--- src/rtl/trig_pkg.sv ---
// Shared trigger-path definitions: pad count, pad ID type and the default
// retrigger lockout derived from the system clock period.
package trig_pkg;

   localparam int unsigned NUM_PADS      = 8;
   localparam int unsigned CLK_PERIOD_NS = 20;
   localparam int unsigned LOCKOUT_MS    = 2;

   // Same ms-to-cycles conversion the debouncer uses.
   localparam int unsigned LOCKOUT_CYCLES_DFLT = LOCKOUT_MS * 1_000_000 / CLK_PERIOD_NS;

   typedef logic [$clog2(NUM_PADS)-1:0] pad_id_t;

endpackage

--- src/rtl/trig_lockout.sv ---
// Per-channel retrigger lockout: down-counter plus the accept/drop decision
// for one trigger input.
module trig_lockout
   import trig_pkg::*;
#(
   parameter int unsigned LOCKOUT_CYCLES = LOCKOUT_CYCLES_DFLT
) (
   input  logic clk,
   input  logic rst,
   input  logic trig,
   input  logic pending,
   output logic accept,
   output logic drop
);

   // 0 and 1 both mean no lockout; the counter then never leaves zero.
   localparam int unsigned LOAD  = (LOCKOUT_CYCLES > 1) ? LOCKOUT_CYCLES - 1 : 0;
   localparam int unsigned CNT_W = (LOAD > 1) ? $clog2(LOAD + 1) : 1;

   logic [CNT_W-1:0] cnt_q, cnt_d;
   logic             idle;

   always_comb begin
      idle   = (cnt_q == '0);
      accept = trig & idle & ~pending;
      drop   = trig & ~accept;
      cnt_d  = cnt_q;
      if (accept) begin
         cnt_d = CNT_W'(LOAD);
      end else if (!idle) begin
         cnt_d = cnt_q - CNT_W'(1);
      end
   end

   always_ff @(posedge clk) begin
      if (rst) begin
         cnt_q <= '0;
      end else begin
         cnt_q <= cnt_d;
      end
   end

endmodule

--- src/rtl/trig_arbiter.sv ---
// Trigger arbiter: lockout-filtered pending bits, round-robin serialised into
// a valid/ready stream of channel IDs, with a saturating drop counter.
module trig_arbiter
   import trig_pkg::*;
#(
   parameter int unsigned NUM_CH         = NUM_PADS,
   parameter int unsigned LOCKOUT_CYCLES = LOCKOUT_CYCLES_DFLT,
   parameter int unsigned DROP_CNT_W     = 8,
   localparam int unsigned CH_W          = $clog2(NUM_CH)
) (
   input  logic                  clk,
   input  logic                  rst,
   input  logic [NUM_CH-1:0]     trig_in,
   output logic                  out_valid,
   input  logic                  out_ready,
   output logic [CH_W-1:0]       out_ch,
   output logic [NUM_CH-1:0]     pending,
   output logic [DROP_CNT_W-1:0] drop_count
);

   localparam int unsigned POP_W = CH_W + 1;
   localparam int unsigned SUM_W = ((DROP_CNT_W > POP_W) ? DROP_CNT_W : POP_W) + 1;

   function automatic logic [CH_W-1:0] rr_pick(input logic [NUM_CH-1:0] req,
                                               input logic [CH_W-1:0]   last);
      logic [CH_W-1:0] sel;
      logic            found;
      int unsigned     idx;
      sel   = last;
      found = 1'b0;
      for (int unsigned k = 1; k <= NUM_CH; k++) begin
         idx = (32'(last) + k) % NUM_CH;
         if (!found && req[idx]) begin
            sel   = CH_W'(idx);
            found = 1'b1;
         end
      end
      return sel;
   endfunction

   function automatic logic [POP_W-1:0] popcount(input logic [NUM_CH-1:0] v);
      logic [POP_W-1:0] cnt;
      cnt = '0;
      for (int i = 0; i < NUM_CH; i++) begin
         cnt = cnt + POP_W'(v[i]);
      end
      return cnt;
   endfunction

   logic [NUM_CH-1:0]     pending_q, pending_d, accept, drop, grant_clr;
   logic                  out_valid_q, out_valid_d, load;
   logic [CH_W-1:0]       out_ch_q, out_ch_d, last_grant_q, last_grant_d, pick;
   logic [DROP_CNT_W-1:0] drop_count_q, drop_count_d;
   logic [SUM_W-1:0]      drop_sum;

   for (genvar i = 0; i < NUM_CH; i++) begin : g_lock
      trig_lockout #(
         .LOCKOUT_CYCLES(LOCKOUT_CYCLES)
      ) u_lock (
         .clk    (clk),
         .rst    (rst),
         .trig   (trig_in[i]),
         .pending(pending_q[i]),
         .accept (accept[i]),
         .drop   (drop[i])
      );
   end

   always_ff @(posedge clk) begin
      if (rst) begin
         pending_q    <= '0;
         out_valid_q  <= 1'b0;
         out_ch_q     <= '0;
         last_grant_q <= CH_W'(NUM_CH - 1);
         drop_count_q <= '0;
      end else begin
         pending_q    <= pending_d;
         out_valid_q  <= out_valid_d;
         out_ch_q     <= out_ch_d;
         last_grant_q <= last_grant_d;
         drop_count_q <= drop_count_d;
      end
   end

   always_comb begin
      load         = ~out_valid_q | out_ready;
      pick         = rr_pick(pending_q, last_grant_q);
      out_valid_d  = out_valid_q;
      out_ch_d     = out_ch_q;
      last_grant_d = last_grant_q;
      grant_clr    = '0;
      if (load) begin
         if (|pending_q) begin
            out_valid_d     = 1'b1;
            out_ch_d        = pick;
            last_grant_d    = pick;
            grant_clr[pick] = 1'b1;
         end else begin
            out_valid_d = 1'b0;
         end
      end
      // A fresh accept re-pends even the channel just granted.
      pending_d = (pending_q & ~grant_clr) | accept;

      drop_sum = SUM_W'(drop_count_q) + SUM_W'(popcount(drop));
      if (|drop_sum[SUM_W-1:DROP_CNT_W]) begin
         drop_count_d = '1;
      end else begin
         drop_count_d = drop_sum[DROP_CNT_W-1:0];
      end
   end

   assign out_valid  = out_valid_q;
   assign out_ch     = out_ch_q;
   assign pending    = pending_q;
   assign drop_count = drop_count_q;

endmodule

--- config.mk ---
export PLATFORM = ihp-sg13g2
export DESIGN_NAME = trig_arbiter
export DESIGN_NICKNAME = d
export VERILOG_FILES = /design/src/rtl/trig_pkg.sv /design/src/rtl/trig_lockout.sv /design/src/rtl/trig_arbiter.sv
export SDC_FILE = /design/constraint.sdc
export NUM_CORES = 1
export LEC_CHECK = 0
export BUFFER_PORTS_ARGS = -buffer_cell sg13g2_buf_2
export CELL_PAD_IN_SITES_DETAIL_PLACEMENT = 1
export CELL_PAD_IN_SITES_GLOBAL_PLACEMENT = 2
export CORE_MARGIN = 20
export CORE_UTILIZATION = 40
export CTS_BUF_LIST = sg13g2_buf_16
export DETAILED_ROUTE_END_ITERATION = 10
export PLACE_DENSITY_LB_ADDON = 0.05
export SLEW_MARGIN = 20
export SYNTH_ARGS = -nofsm -noshare
export SYNTH_HDL_FRONTEND = slang
export SYNTH_SLANG_ARGS = --single-unit
--- constraint.sdc ---
create_clock -name clk -period 4.1 [get_ports clk]
set_clock_uncertainty 0.2 [all_clocks]
set_input_delay 1.025 -clock clk [delete_from_list [all_inputs] [get_ports clk]]
set_output_delay 1.025 -clock clk [all_outputs]
set_load 0.02 [all_outputs]
==> results.txt, run 1 <==
Status: finished with violations
Failing checks: fanout limit
Max Slew Vio Count: 0
Peak VDD IR: 5.630 mV
CP peak stage delay: 310 ps
Post-Syn Instances: 982
First-pass iteration count of the detailed router: 4
Post-CTS Hold Fix Bufs: 0
Critical path type: input port to flop
Largest net degree at the start of global routing: 17
Power Total: 7.861 mW
RSZ-0062 raised after global routing: false
Dpl cells: 1,145
Critical-path cell list: buf_2 > inv_1 > a21oi_1 > xnor2_1 > xnor2_1 > xor2_1 > o21ai_1 > a221oi_1 > a221oi_1 > nand3b_1 > a221oi_1
Detail Route Antenna Nets: 0
GRT Total Usage: 6.629%
Actual slew at the worst max-slew pin: 452.0 ps
Power per cell area: 405.2 mW/mm^2
Syn Area/Cell: 16.36 um^2
Metal4 GRT Util: 0%
Slew HR: 81.97%
Gr ovfl total: 0
Cts bufs inserted: 49
Crit end category: flop
Register area share after synthesis: 48.48%
Buf/Inv on CP: 2
Net Sw Power: 2.238 mW
DIE WIDTH: 240.4 um
Insertion delay to the later sink of the worst-skew pair: 290 ps
Crit path time final: 3070 ps
Slowest CP cell: a221oi_1
Int Pwr: 5.621 mW
Detailed placer's ending HPWL: 21,320 um
Main synth FF type: dfrbpq_1
FF-to-FF path depth: 11
I/O pin count: 31
RR Startpoint: g_lock[1].u_lock.cnt_q[0]
Cell Rows: 52
Number of antenna diodes: 0
Port-buffer cells: 30
Tapcells: 0
Synth Cell Area: 0.01607 mm^2
Count of different cell masters after synthesis: 42
Vias per cell: 5.635
CTS-repair resized insts: 0
Clk sinks: 159
Synthesis-stage register bit count: 159
Setup_tns: 0 ps
Post-CTS setup buffer count: 0
Crit path arrival time: 3010 ps
Layout cell share with drive strength beyond 1: 8.619%
Synth top cells by count: dfrbpq_1, nor2_1, nand2_1
Vias in the first global route: 7,502
GR Util Metal2: 16.72%
Count leader, synth: dfrbpq_1
Max Root-Sink Buffers: 3
First-pass GRT wire length: 46,320 um
Hold Path Depth: 1
Worst Hold Class: flop to flop
Worst Setup SP: trig_in[2]
Required time of the critical path: 4040 ps
Pins over their fanout limit: 1
Gr busiest metal: Metal2
Initial antenna violation count: 0
H-tree depth: 5
Area Growth Syn to Fin: 20.72%
Fillcell total: 2,603
Cell area after layout: 0.01940 mm^2
WL per Instance: 23.31 um
Synth warn: 1
Crit Path Max Fanout: 7
CTS tree: built
Die H: 240.4 um
Fin util: 49.30%
Main area contributors after synthesis: dfrbpq_1, nor2_1, xnor2_1
Post-Route WL: 27,850 um
Switching portion of total power: 28.48%
Die area: 0.05780 mm^2
Post-route insts no fill: 1,195
Gpl congestion: 0.4600
Fin. Hold Viols: 0
Final period util: 74.87%
Metal3 usage: 10.47%
Largest area contributor in the netlist: dfrbpq_1
Maximum clock frequency: 325.8 MHz
Crit path max-delay family: compound AO/OA/AOI/OAI gates
Max Cap Viol: 0
Final setup vio count: 0
Root Buffer: buf_16
Startpoint types: input port
Placed Area: 0.01717 mm^2
Combinational share of power: 30.8%
DRC violations left: 0
Starting DRT DRC Count: 251
CORE AREA: 0.03934 mm^2
Synth top area share: 48.48%
Worst hold start: g_lock[1].u_lock.cnt_q[0]
Clk pin slew, worst setup/hold paths: 20 ps
LEAKAGE: 1260 nW
Reg power frac: 39.3%
Final-stage net count: 1,207
Routed via count: 6,734
Initial Util: 40.84%
Clock share of power: 29.9%
Crit-path most repeated cell: a221oi_1
Stages on worst setup path: 11
-- layer usage --
| layer | share of wire (%) | routed length [um] | up-vias |
|---|---|---|---|
| Metal1 | - | - | 3728 |
| Metal2 | 57 | 15780 | 2987 |
| Metal3 | 43 | 11980 | 19 |
| Metal4 | 0.33 | 91 | 0 |
| Metal5 | 0 | 0 | - |
-- worst register-to-register path: stages, from the launching register on --
cell and delay [ps]:
dfrbpq_1 190, nor4_1 230, nand4_1 330, or3_1 260, or2_1 180, o21ai_1 290, nor2_1 150, o21ai_1 120
a221oi_1 160, a221oi_1 420, nand3b_1 170, mux2_1 160
-- sequential cells by signal, indices dropped and copies added, names as in the netlist --
name / count
drop_count: 8
g_lock.u_lock.cnt_q: 136
last_grant_q: 3
out_ch: 3
out_valid: 1
pending: 8
-- cell type report --
| cell class | instances | area, um^2 | share of cell area (%) |
|---|---|---|---|
| sequential | 159 | 7789 | 40.16 |
| timing repair buffer | 65 | 526.2 | 2.713 |
| inverter | 35 | 192.3 | 0.9915 |
| tie | 159 | 1154 | 5.949 |
| clock inverter | 1 | 5.443 | 0.02806 |
| multi-input combinational | 727 | 7508 | 38.71 |
| clock buffer | 49 | 2223 | 11.46 |
-- path summary, 6_finish.rpt --
check	slack, ps	end
setup reg to reg	1100	drop_count[4]
hold / removal	100	g_lock[1].u_lock.cnt_q[0]
hold reg to reg	100	g_lock[1].u_lock.cnt_q[0]
setup / recovery	1030	drop_count[6]
-- power by group through the flow --
stage | sequential (mW) | clock, mW | combinational, mW
after floorplan | 3.02 | 0 | 2.05
after global placement | 3.10 | 0 | 2.39
after detailed placement | 3.11 | 0 | 2.42
after CTS | 3.10 | 2.39 | 2.45
after global routing | 3.14 | 2.46 | 2.73
final | 3.09 | 2.35 | 2.42
-- logic make-up (layout without fill, tap and decap cells) --
logic type / count (synthesis) / count (layout) / share of synthesized area (%)
xor+xnor: 88 / 88 / 7.950
flops: 159 / 159 / 48.48
other cells: 1 / 159 / 0.04517
mux: 17 / 17 / 2.913
compound gates: 143 / 143 / 9.032
buf+inv: 95 / 150 / 4.754
simple gates: 479 / 479 / 26.83
-- cells in the final DEF (no fill, tap or decap), drive strengths merged, types with 9 or more instances in the layout --
cell      n
a21o     13
dfrbpq  159
mux2      9
nand3    13
nor3     59
nand2b   25
nor2    151
o21ai    48
nand2    67
and2     18
or3      15
inv      36
or2      15
a221oi   15
nor2b    51
tiehi   159
or4      15
nor4     31
buf     114
a21oi    60
xor2     22
xnor2    66
-- per-stage QoR --
step	worst slack (ps)	hold slack [ps]
final	1030	96.18
after global routing	730.9	107.4
after CTS	1039	101.4
after detailed placement	737.6	92.25
after global placement	812.0	85.23
after floorplan	1276	61.40
Power figures use the tool's default switching activity.
==> run 2: changes to the inputs <==
==> constraint.sdc (replaced) <==
create_clock -name clk -period 3.1 [get_ports clk]
set_clock_uncertainty 0.2 [all_clocks]
set_input_delay 0.775 -clock clk [delete_from_list [all_inputs] [get_ports clk]]
set_output_delay 0.775 -clock clk [all_outputs]
set_load 0.02 [all_outputs]
==> results.txt, run 2 (same netlist as run 1, synthesis figures left out) <==
Status: finished with violations (unchanged)
Failing checks: fanout limit (unchanged)
Slowest CP cell: nor4_1 (was a221oi_1)
Tapcells: 0 (unchanged)
Post-CTS setup buffer count: 0 (unchanged)
Fillcell total: 2,604 (was 2,603)
Cell area after layout: 0.01946 mm^2 (was 0.01940 mm^2)
Most flops, register: g_lock.u_lock.cnt_q (unchanged)
Insertion delay to the later sink of the worst-skew pair: 290 ps (about the same)
Fin. Hold Viols: 0 (unchanged)
First-pass GRT wire length: 45,450 um (was 46,320 um)
Cts bufs inserted: 49 (unchanged)
Metal3 WL post-DR: 12,010 um (was 11,980 um)
Number of antenna diodes: 0 (unchanged)
Largest register FFs: 136 (unchanged)
CTS-repair resized insts: 0 (unchanged)
Pins over their fanout limit: 1 (unchanged)
I/O pin count: 31 (unchanged)
Worst hold start: g_lock[1].u_lock.cnt_q[0] (unchanged)
DRC violations left: 0 (unchanged)
Gr ovfl total: 0 (unchanged)
Commonest cells after routing, fill and taps aside: dfrbpq_1, tiehi, nor2_1 (unchanged)
RSZ-0062 raised after global routing: false (unchanged)
Maximum clock frequency: 372.8 MHz
Largest net degree at the start of global routing: 17 (unchanged)
Critical-path cell list: nor4_1 > and4_1 > a21oi_1 > xnor2_1 > xnor2_1 > xor2_1 > o21ai_1 > a221oi_1 > a221oi_1 > buf_1 > nand3b_1 > a221oi_1 (was buf_2 > inv_1 > a21oi_1 > xnor2_1 > xnor2_1 > xor2_1 > o21ai_1 > a221oi_1 > a221oi_1 > nand3b_1 > a221oi_1)
Port-buffer cells: 30 (unchanged)
CTS tree: built (unchanged)
DR WL Metal4: 34 um (was 91 um)
Required time of the critical path: 3050 ps (was 4040 ps)
Worst Hold Class: flop to flop (unchanged)
CP peak stage delay: 280 ps (was 310 ps)
Vias in the first global route: 7,424 (was 7,502)
Dpl cells: 1,153 (was 1,145)
Post-route insts no fill: 1,203 (was 1,195)
Routed via count: 6,734 (unchanged)
Power per cell area: 535.5 mW/mm^2 (was 405.2 mW/mm^2)
Final-stage net count: 1,215 (was 1,207)
DRT Metal2 WL: 15,180 um (was 15,780 um)
Final period util: 86.54%
Worst Setup SP: g_lock[2].u_lock.cnt_q[11] (was trig_in[2])
Peak VDD IR: 5.100 mV (was 5.630 mV)
Cell Rows: 52 (unchanged)
Crit-path most repeated cell: a221oi_1 (unchanged)
Gpl congestion: 0.4611 (was 0.4600)
Setup_tns: 0 ps (unchanged)
Final setup vio count: 0 (unchanged)
Critical path type: flop to flop (was input port to flop)
Placed Area: 0.01723 mm^2 (was 0.01717 mm^2)
Clk sinks: 159 (unchanged)
Root Buffer: buf_16 (unchanged)
H-tree depth: 5 (unchanged)
Post-CTS Hold Fix Bufs: 0 (unchanged)
DIE WIDTH: 240.4 um (unchanged)
Detailed placer's ending HPWL: 20,780 um (was 21,320 um)
Max Slew Vio Count: 0 (unchanged)
GRT Total Usage: 6.480% (was 6.629%)
Area Growth Syn to Fin: 21.08% (was 20.72%)
Starting DRT DRC Count: 210 (was 251)
First-pass iteration count of the detailed router: 5 (was 4)
CORE AREA: 0.03934 mm^2 (unchanged)
Crit Path Max Fanout: 7 (unchanged)
Crit path arrival time: 2630 ps (was 3010 ps)
Clk pin slew, worst setup/hold paths: 20 ps (about the same)
Max Root-Sink Buffers: 3 (unchanged)
LEAKAGE: 1260 nW (about the same)
Crit end category: flop (unchanged)
Slew HR: 83.92% (was 81.97%)
Max Cap Viol: 0 (unchanged)
Detail Route Antenna Nets: 0 (unchanged)
Initial antenna violation count: 0 (unchanged)
Initial Util: 40.84% (unchanged)
Die area: 0.05780 mm^2 (unchanged)
Die H: 240.4 um (unchanged)
WL per Instance: 22.63 um (was 23.31 um)
Layout cell share with drive strength beyond 1: 8.562% (was 8.619%)
Actual slew at the worst max-slew pin: 403.1 ps (was 452.0 ps)
Post-Route WL: 27,220 um (was 27,850 um)
Crit path time final: 2683 ps
Vias per cell: 5.598 (was 5.635)
RR Startpoint: g_lock[2].u_lock.cnt_q[11] (was g_lock[1].u_lock.cnt_q[0])
Startpoint types: flop (was input port)
run 2: power by group:
| part | switching [mW] | internal [mW] |
|---|---|---|
| clock | 0.826 | 2.29 |
| sequential | 0.371 | 3.72 |
| combinational | 1.76 | 1.45 |
| total | 2.96 | 7.46 |
run 2: area by class of cell:
cell class              instances  area [um^2]  share of cell area [%]
flip-flops and latches        159         7789                   40.04
multi-input cells             727         7508                   38.59
clock buffers                  49         2223                   11.42
tie cells                     159         1154                   5.931
repair buffers                 73        584.2                   3.003
inverters                      35        192.3                  0.9885
clock inverters                 1        5.443                 0.02798
run 2: stage by stage:
stage | hold WS (ps) | utilization (%) | setup slack (ps) | power, mW
floorplan | 61.40 | - | 525.9 | 6.701
global placement | 86.73 | 43.79 | 229.4 | 7.316
detailed placement | 86.45 | 43.79 | 227.9 | 7.346
CTS | 92.50 | 49.45 | 393.4 | 10.51
global route | 115.3 | 49.45 | 93.91 | 11.06
finish | 92.99 | 49.45 | 417.4 | 10.42
run 2: path summary, 6_finish.rpt:
path                               endpoint  slack, ps  cells past startpoint
hold / removal    g_lock[1].u_lock.cnt_q[0]         90                      1
setup reg to reg              drop_count[6]        420                     12
setup / recovery              drop_count[6]        420                     12
hold reg to reg   g_lock[1].u_lock.cnt_q[0]         90                      1
run 2: worst max-delay path: cells and delay by family (launching register included):
family	cells	cell delay, ps
AOI/OAI and AO/OA	5	720
xor gates and xnor gates	3	580
buffers and inverters	1	140
DFF	1	200
and+or+nand+nor	3	710
run 2: per-layer routing:
metal / part of all wire [%] / global-route usage [%]
Metal5: 0 / 0
Metal4: 0.12 / 0
Metal3: 44 / 10.45
Metal2: 56 / 16.06
==> run 3: changes to the inputs <==
--- a/config.mk
+++ b/config.mk
@@ -13,7 +13,9 @@
 export CTS_BUF_LIST = sg13g2_buf_16
 export DETAILED_ROUTE_END_ITERATION = 10
 export PLACE_DENSITY_LB_ADDON = 0.05
+export RECOVER_POWER = 100
 export SLEW_MARGIN = 20
 export SYNTH_ARGS = -nofsm -noshare
 export SYNTH_HDL_FRONTEND = slang
+export SYNTH_HIERARCHICAL = 1
 export SYNTH_SLANG_ARGS = --single-unit
==> results.txt, run 3 <==
Main area contributors after synthesis: dfrbpq_1, a21oi_1, o21ai_1 (was dfrbpq_1, nor2_1, xnor2_1)
CP peak stage delay: 290 ps (was 280 ps)
Port-buffer cells: 30 (unchanged)
LEAKAGE: 1262 nW (was 1260 nW)
Routed via count: 8,248 (was 6,734)
Synthesis-stage register bit count: 159 (unchanged)
Required time of the critical path: 3060 ps (was 3050 ps)
Vias in the first global route: 8,560 (was 7,424)
Gr ovfl total: 0 (unchanged)
Max Slew Vio Count: 0 (unchanged)
Post-Route WL: 32,770 um (was 27,220 um)
Critical path type: flop to flop (unchanged)
Slowest CP cell: or4_1 (was nor4_1)
Post-synthesis simple-gate area fraction: 29.41% (was 26.83%)
Root Buffer: buf_16 (unchanged)
Largest area contributor in the netlist: dfrbpq_1 (unchanged)
Synth warn: 11 (was 1)
Synth top area share: 45.55% (was 48.48%)
Crit Path Max Fanout: 6 (was 7)
Power Total: 11.24 mW (was 10.42 mW)
Detail Route Antenna Nets: 0 (unchanged)
Largest net degree at the start of global routing: 17 (unchanged)
Actual slew at the worst max-slew pin: 664.0 ps (was 403.1 ps)
Post-route setup slack: -88.18 ps (was 417.4 ps)
DRT Metal2 WL: 18,610 um (was 15,180 um)
Main synth FF type: dfrbpq_1 (unchanged)
DRC violations left: 0 (unchanged)
Synth top cells by count: dfrbpq_1, a21oi_1, o21ai_1 (was dfrbpq_1, nor2_1, nand2_1)
Fin. Hold Viols: 0 (unchanged)
Clk sinks: 159 (unchanged)
Crit path time final: 3188 ps (was 2683 ps)
Cell Rows: 53 (was 52)
First-pass iteration count of the detailed router: 4 (was 5)
Die area: 0.06089 mm^2 (was 0.05780 mm^2)
Startpoint types: flop (unchanged)
Final-stage net count: 1,393 (was 1,215)
Hold Path Depth: 1 (unchanged)
Crit-path most repeated cell: buf_1 (was a221oi_1)
Fillcell total: 2,827 (was 2,604)
Maximum clock frequency: 313.7 MHz (was 372.8 MHz)
DIE WIDTH: 246.8 um (was 240.4 um)
Vias per cell: 5.972 (was 5.598)
First-pass GRT wire length: 52,270 um (was 45,450 um)
Cts bufs inserted: 49 (unchanged)
Post-Syn Instances: 1,065 (was 982)
Pins over their fanout limit: 1 (unchanged)
Status: finished with violations (unchanged)
Metal3 WL post-DR: 13,860 um (was 12,010 um)
Compound-Gate Fraction of Synth Area: 14.07% (was 9.032%)
Crit path max-delay family: buffers and inverters (was compound AO/OA/AOI/OAI gates)
Register area share after synthesis: 45.55% (was 48.48%)
CORE AREA: 0.04135 mm^2 (was 0.03934 mm^2)
Largest register FFs: 136 (unchanged)
Count of different cell masters after synthesis: 36 (was 42)
CTS tree: built (unchanged)
Slew HR: 73.52% (was 83.92%)
Post-synthesis mux area share: 3.257% (was 2.913%)
Crit end category: flop (unchanged)
Max Cap Viol: 0 (unchanged)
Buf/Inv on CP: 31 (was 1)
WL per Instance: 23.73 um (was 22.63 um)
Initial Util: 41.36% (was 40.84%)
Setup_tns: -88.18 ps (was 0 ps)
Worst Hold Class: flop to flop (unchanged)
Peak VDD IR: 12.70 mV (was 5.100 mV)
H-tree depth: 5 (unchanged)
Final setup vio count: 1 (was 0)
Insertion delay to the later sink of the worst-skew pair: 280 ps (was 290 ps)
I/O pin count: 31 (unchanged)
Post-CTS Hold Fix Bufs: 0 (unchanged)
Final period util: 102.8% (was 86.54%)
Clk pin slew, worst setup/hold paths: 20 ps (about the same)
GRT Total Usage: 6.999% (was 6.480%)
Initial antenna violation count: 0 (unchanged)
Most flops, register: g_lock.u_lock/cnt_q (was g_lock.u_lock.cnt_q)
Commonest cells after routing, fill and taps aside: tiehi, dfrbpq_1, buf_1 (was dfrbpq_1, tiehi, nor2_1)
Layout cell share with drive strength beyond 1: 7.893% (was 8.562%)
Count leader, synth: dfrbpq_1 (unchanged)
Failing checks: fanout limit, setup timing (was fanout limit)
Die H: 246.8 um (was 240.4 um)
Detailed placer's ending HPWL: 23,910 um (was 20,780 um)
Synth Cell Area: 0.01710 mm^2 (was 0.01607 mm^2)
DR WL Metal4: 295 um (was 34 um)
Stages on worst setup path: 34 (was 12)
Number of antenna diodes: 0 (unchanged)
Syn Area/Cell: 16.06 um^2 (was 16.36 um^2)
Starting DRT DRC Count: 303 (was 210)
FF-to-FF path depth: 34 (was 12)
Xor/xnor share of the synthesized area: 3.565% (was 7.950%)
Largest family of logic cells by synthesized area: simple AND/OR/NAND/NOR gates (unchanged)
Power per cell area: 534.2 mW/mm^2 (was 535.5 mW/mm^2)
Crit path arrival time: 3150 ps (was 2630 ps)
Tapcells: 0 (unchanged)
Gpl congestion: 0.4709 (was 0.4611)
Max Root-Sink Buffers: 3 (unchanged)
Most common cell after layout, fill and taps aside: tiehi
Area Growth Syn to Fin: 23.02% (was 21.08%)
run 3: changes by cell type after synthesis, sizes merged, moves of 24 or more:
cell	change
nand3b	+28
o21ai	+49
or3	+26
xnor2	-50
a21oi	+65
or2	+24
nor2	-65
run 3: logic make-up (layout without fill, tap and decap cells):
family,count (synthesis),count (layout)
flops,159,159
compound gates,249,249
mux,23,23
other cells,9,159
simple gates,518,518
buf+inv,65,231
xor+xnor,42,42
run 3: timing repair:
action / in CTS / in global routing
gates resized for setup: 0 / 6
endpoints found under the setup margin: 0 / 8
setup buffers: 0 / 40
run 3: layout make-up:
cell class | instances | area [um^2] | share of cell area, %
clock buffer | 49 | 2223 | 10.56
clock inverter | 1 | 5.443 | 0.02587
inverter | 22 | 119.8 | 0.5692
multi-input combinational | 832 | 8577 | 40.77
sequential | 159 | 7791 | 37.03
tie | 159 | 1154 | 5.485
timing repair buffer | 159 | 1168 | 5.554
run 3: path summary, 6_finish.rpt:
path / from / to / slack (ps)
worst min-delay path: g_lock[2].u_lock/cnt_q[0] / g_lock[2].u_lock/cnt_q[0] / 100
worst min register to register: g_lock[2].u_lock/cnt_q[0] / g_lock[2].u_lock/cnt_q[0] / 100
worst max-delay path: g_lock[7].u_lock/cnt_q[3] / g_lock[7].u_lock/cnt_q[5] / -90
worst max register to register: g_lock[7].u_lock/cnt_q[3] / g_lock[7].u_lock/cnt_q[5] / -90
run 3: stage by stage:
step / hold WS (ps) / util [%] / setup WS, ps / instances / area, um^2
2_1_floorplan: 77.28 / - / 256.3 / 1215 / 18190
3_3_place_gp: 93.25 / 44.95 / 63.27 / 1291 / 18590
3_5_place_dp: 97.50 / 44.95 / -11.15 / 1291 / 18590
4_1_cts: 105.4 / 50.34 / 81.41 / 1341 / 20810
5_1_grt: 121.5 / 50.88 / -297.3 / 1381 / 21040
6_report: 102.5 / 50.88 / -88.18 / 1381 / 21040
run 3: power breakdown:
| part | switching, mW | total [mW] | internal [mW] |
|---|---|---|---|
| Combinational | 2.19 | 3.90 | 1.71 |
| Sequential | 0.453 | 4.23 | 3.78 |
| Clock | 0.823 | 3.11 | 2.29 |
| Total | 3.46 | 11.2 | 7.77 |
run 3: per-layer routing:
layer | part of all wire (%) | global-route usage, % | vias up
Metal3 | 42 | 10.94 | 63
Metal1 | - | - | 4423
Metal2 | 57 | 17.80 | 3762
Metal5 | 0 | 0 | -
Metal4 | 0.90 | 0 | 0
run 3: worst reg2reg max path, delay by kind of cell (launching register included):
| family | cells | stage delay, ps |
|---|---|---|
| compound gates | 2 | 170 |
| buf+inv | 31 | 2210 |
| flops | 1 | 190 |
| simple gates | 1 | 290 |
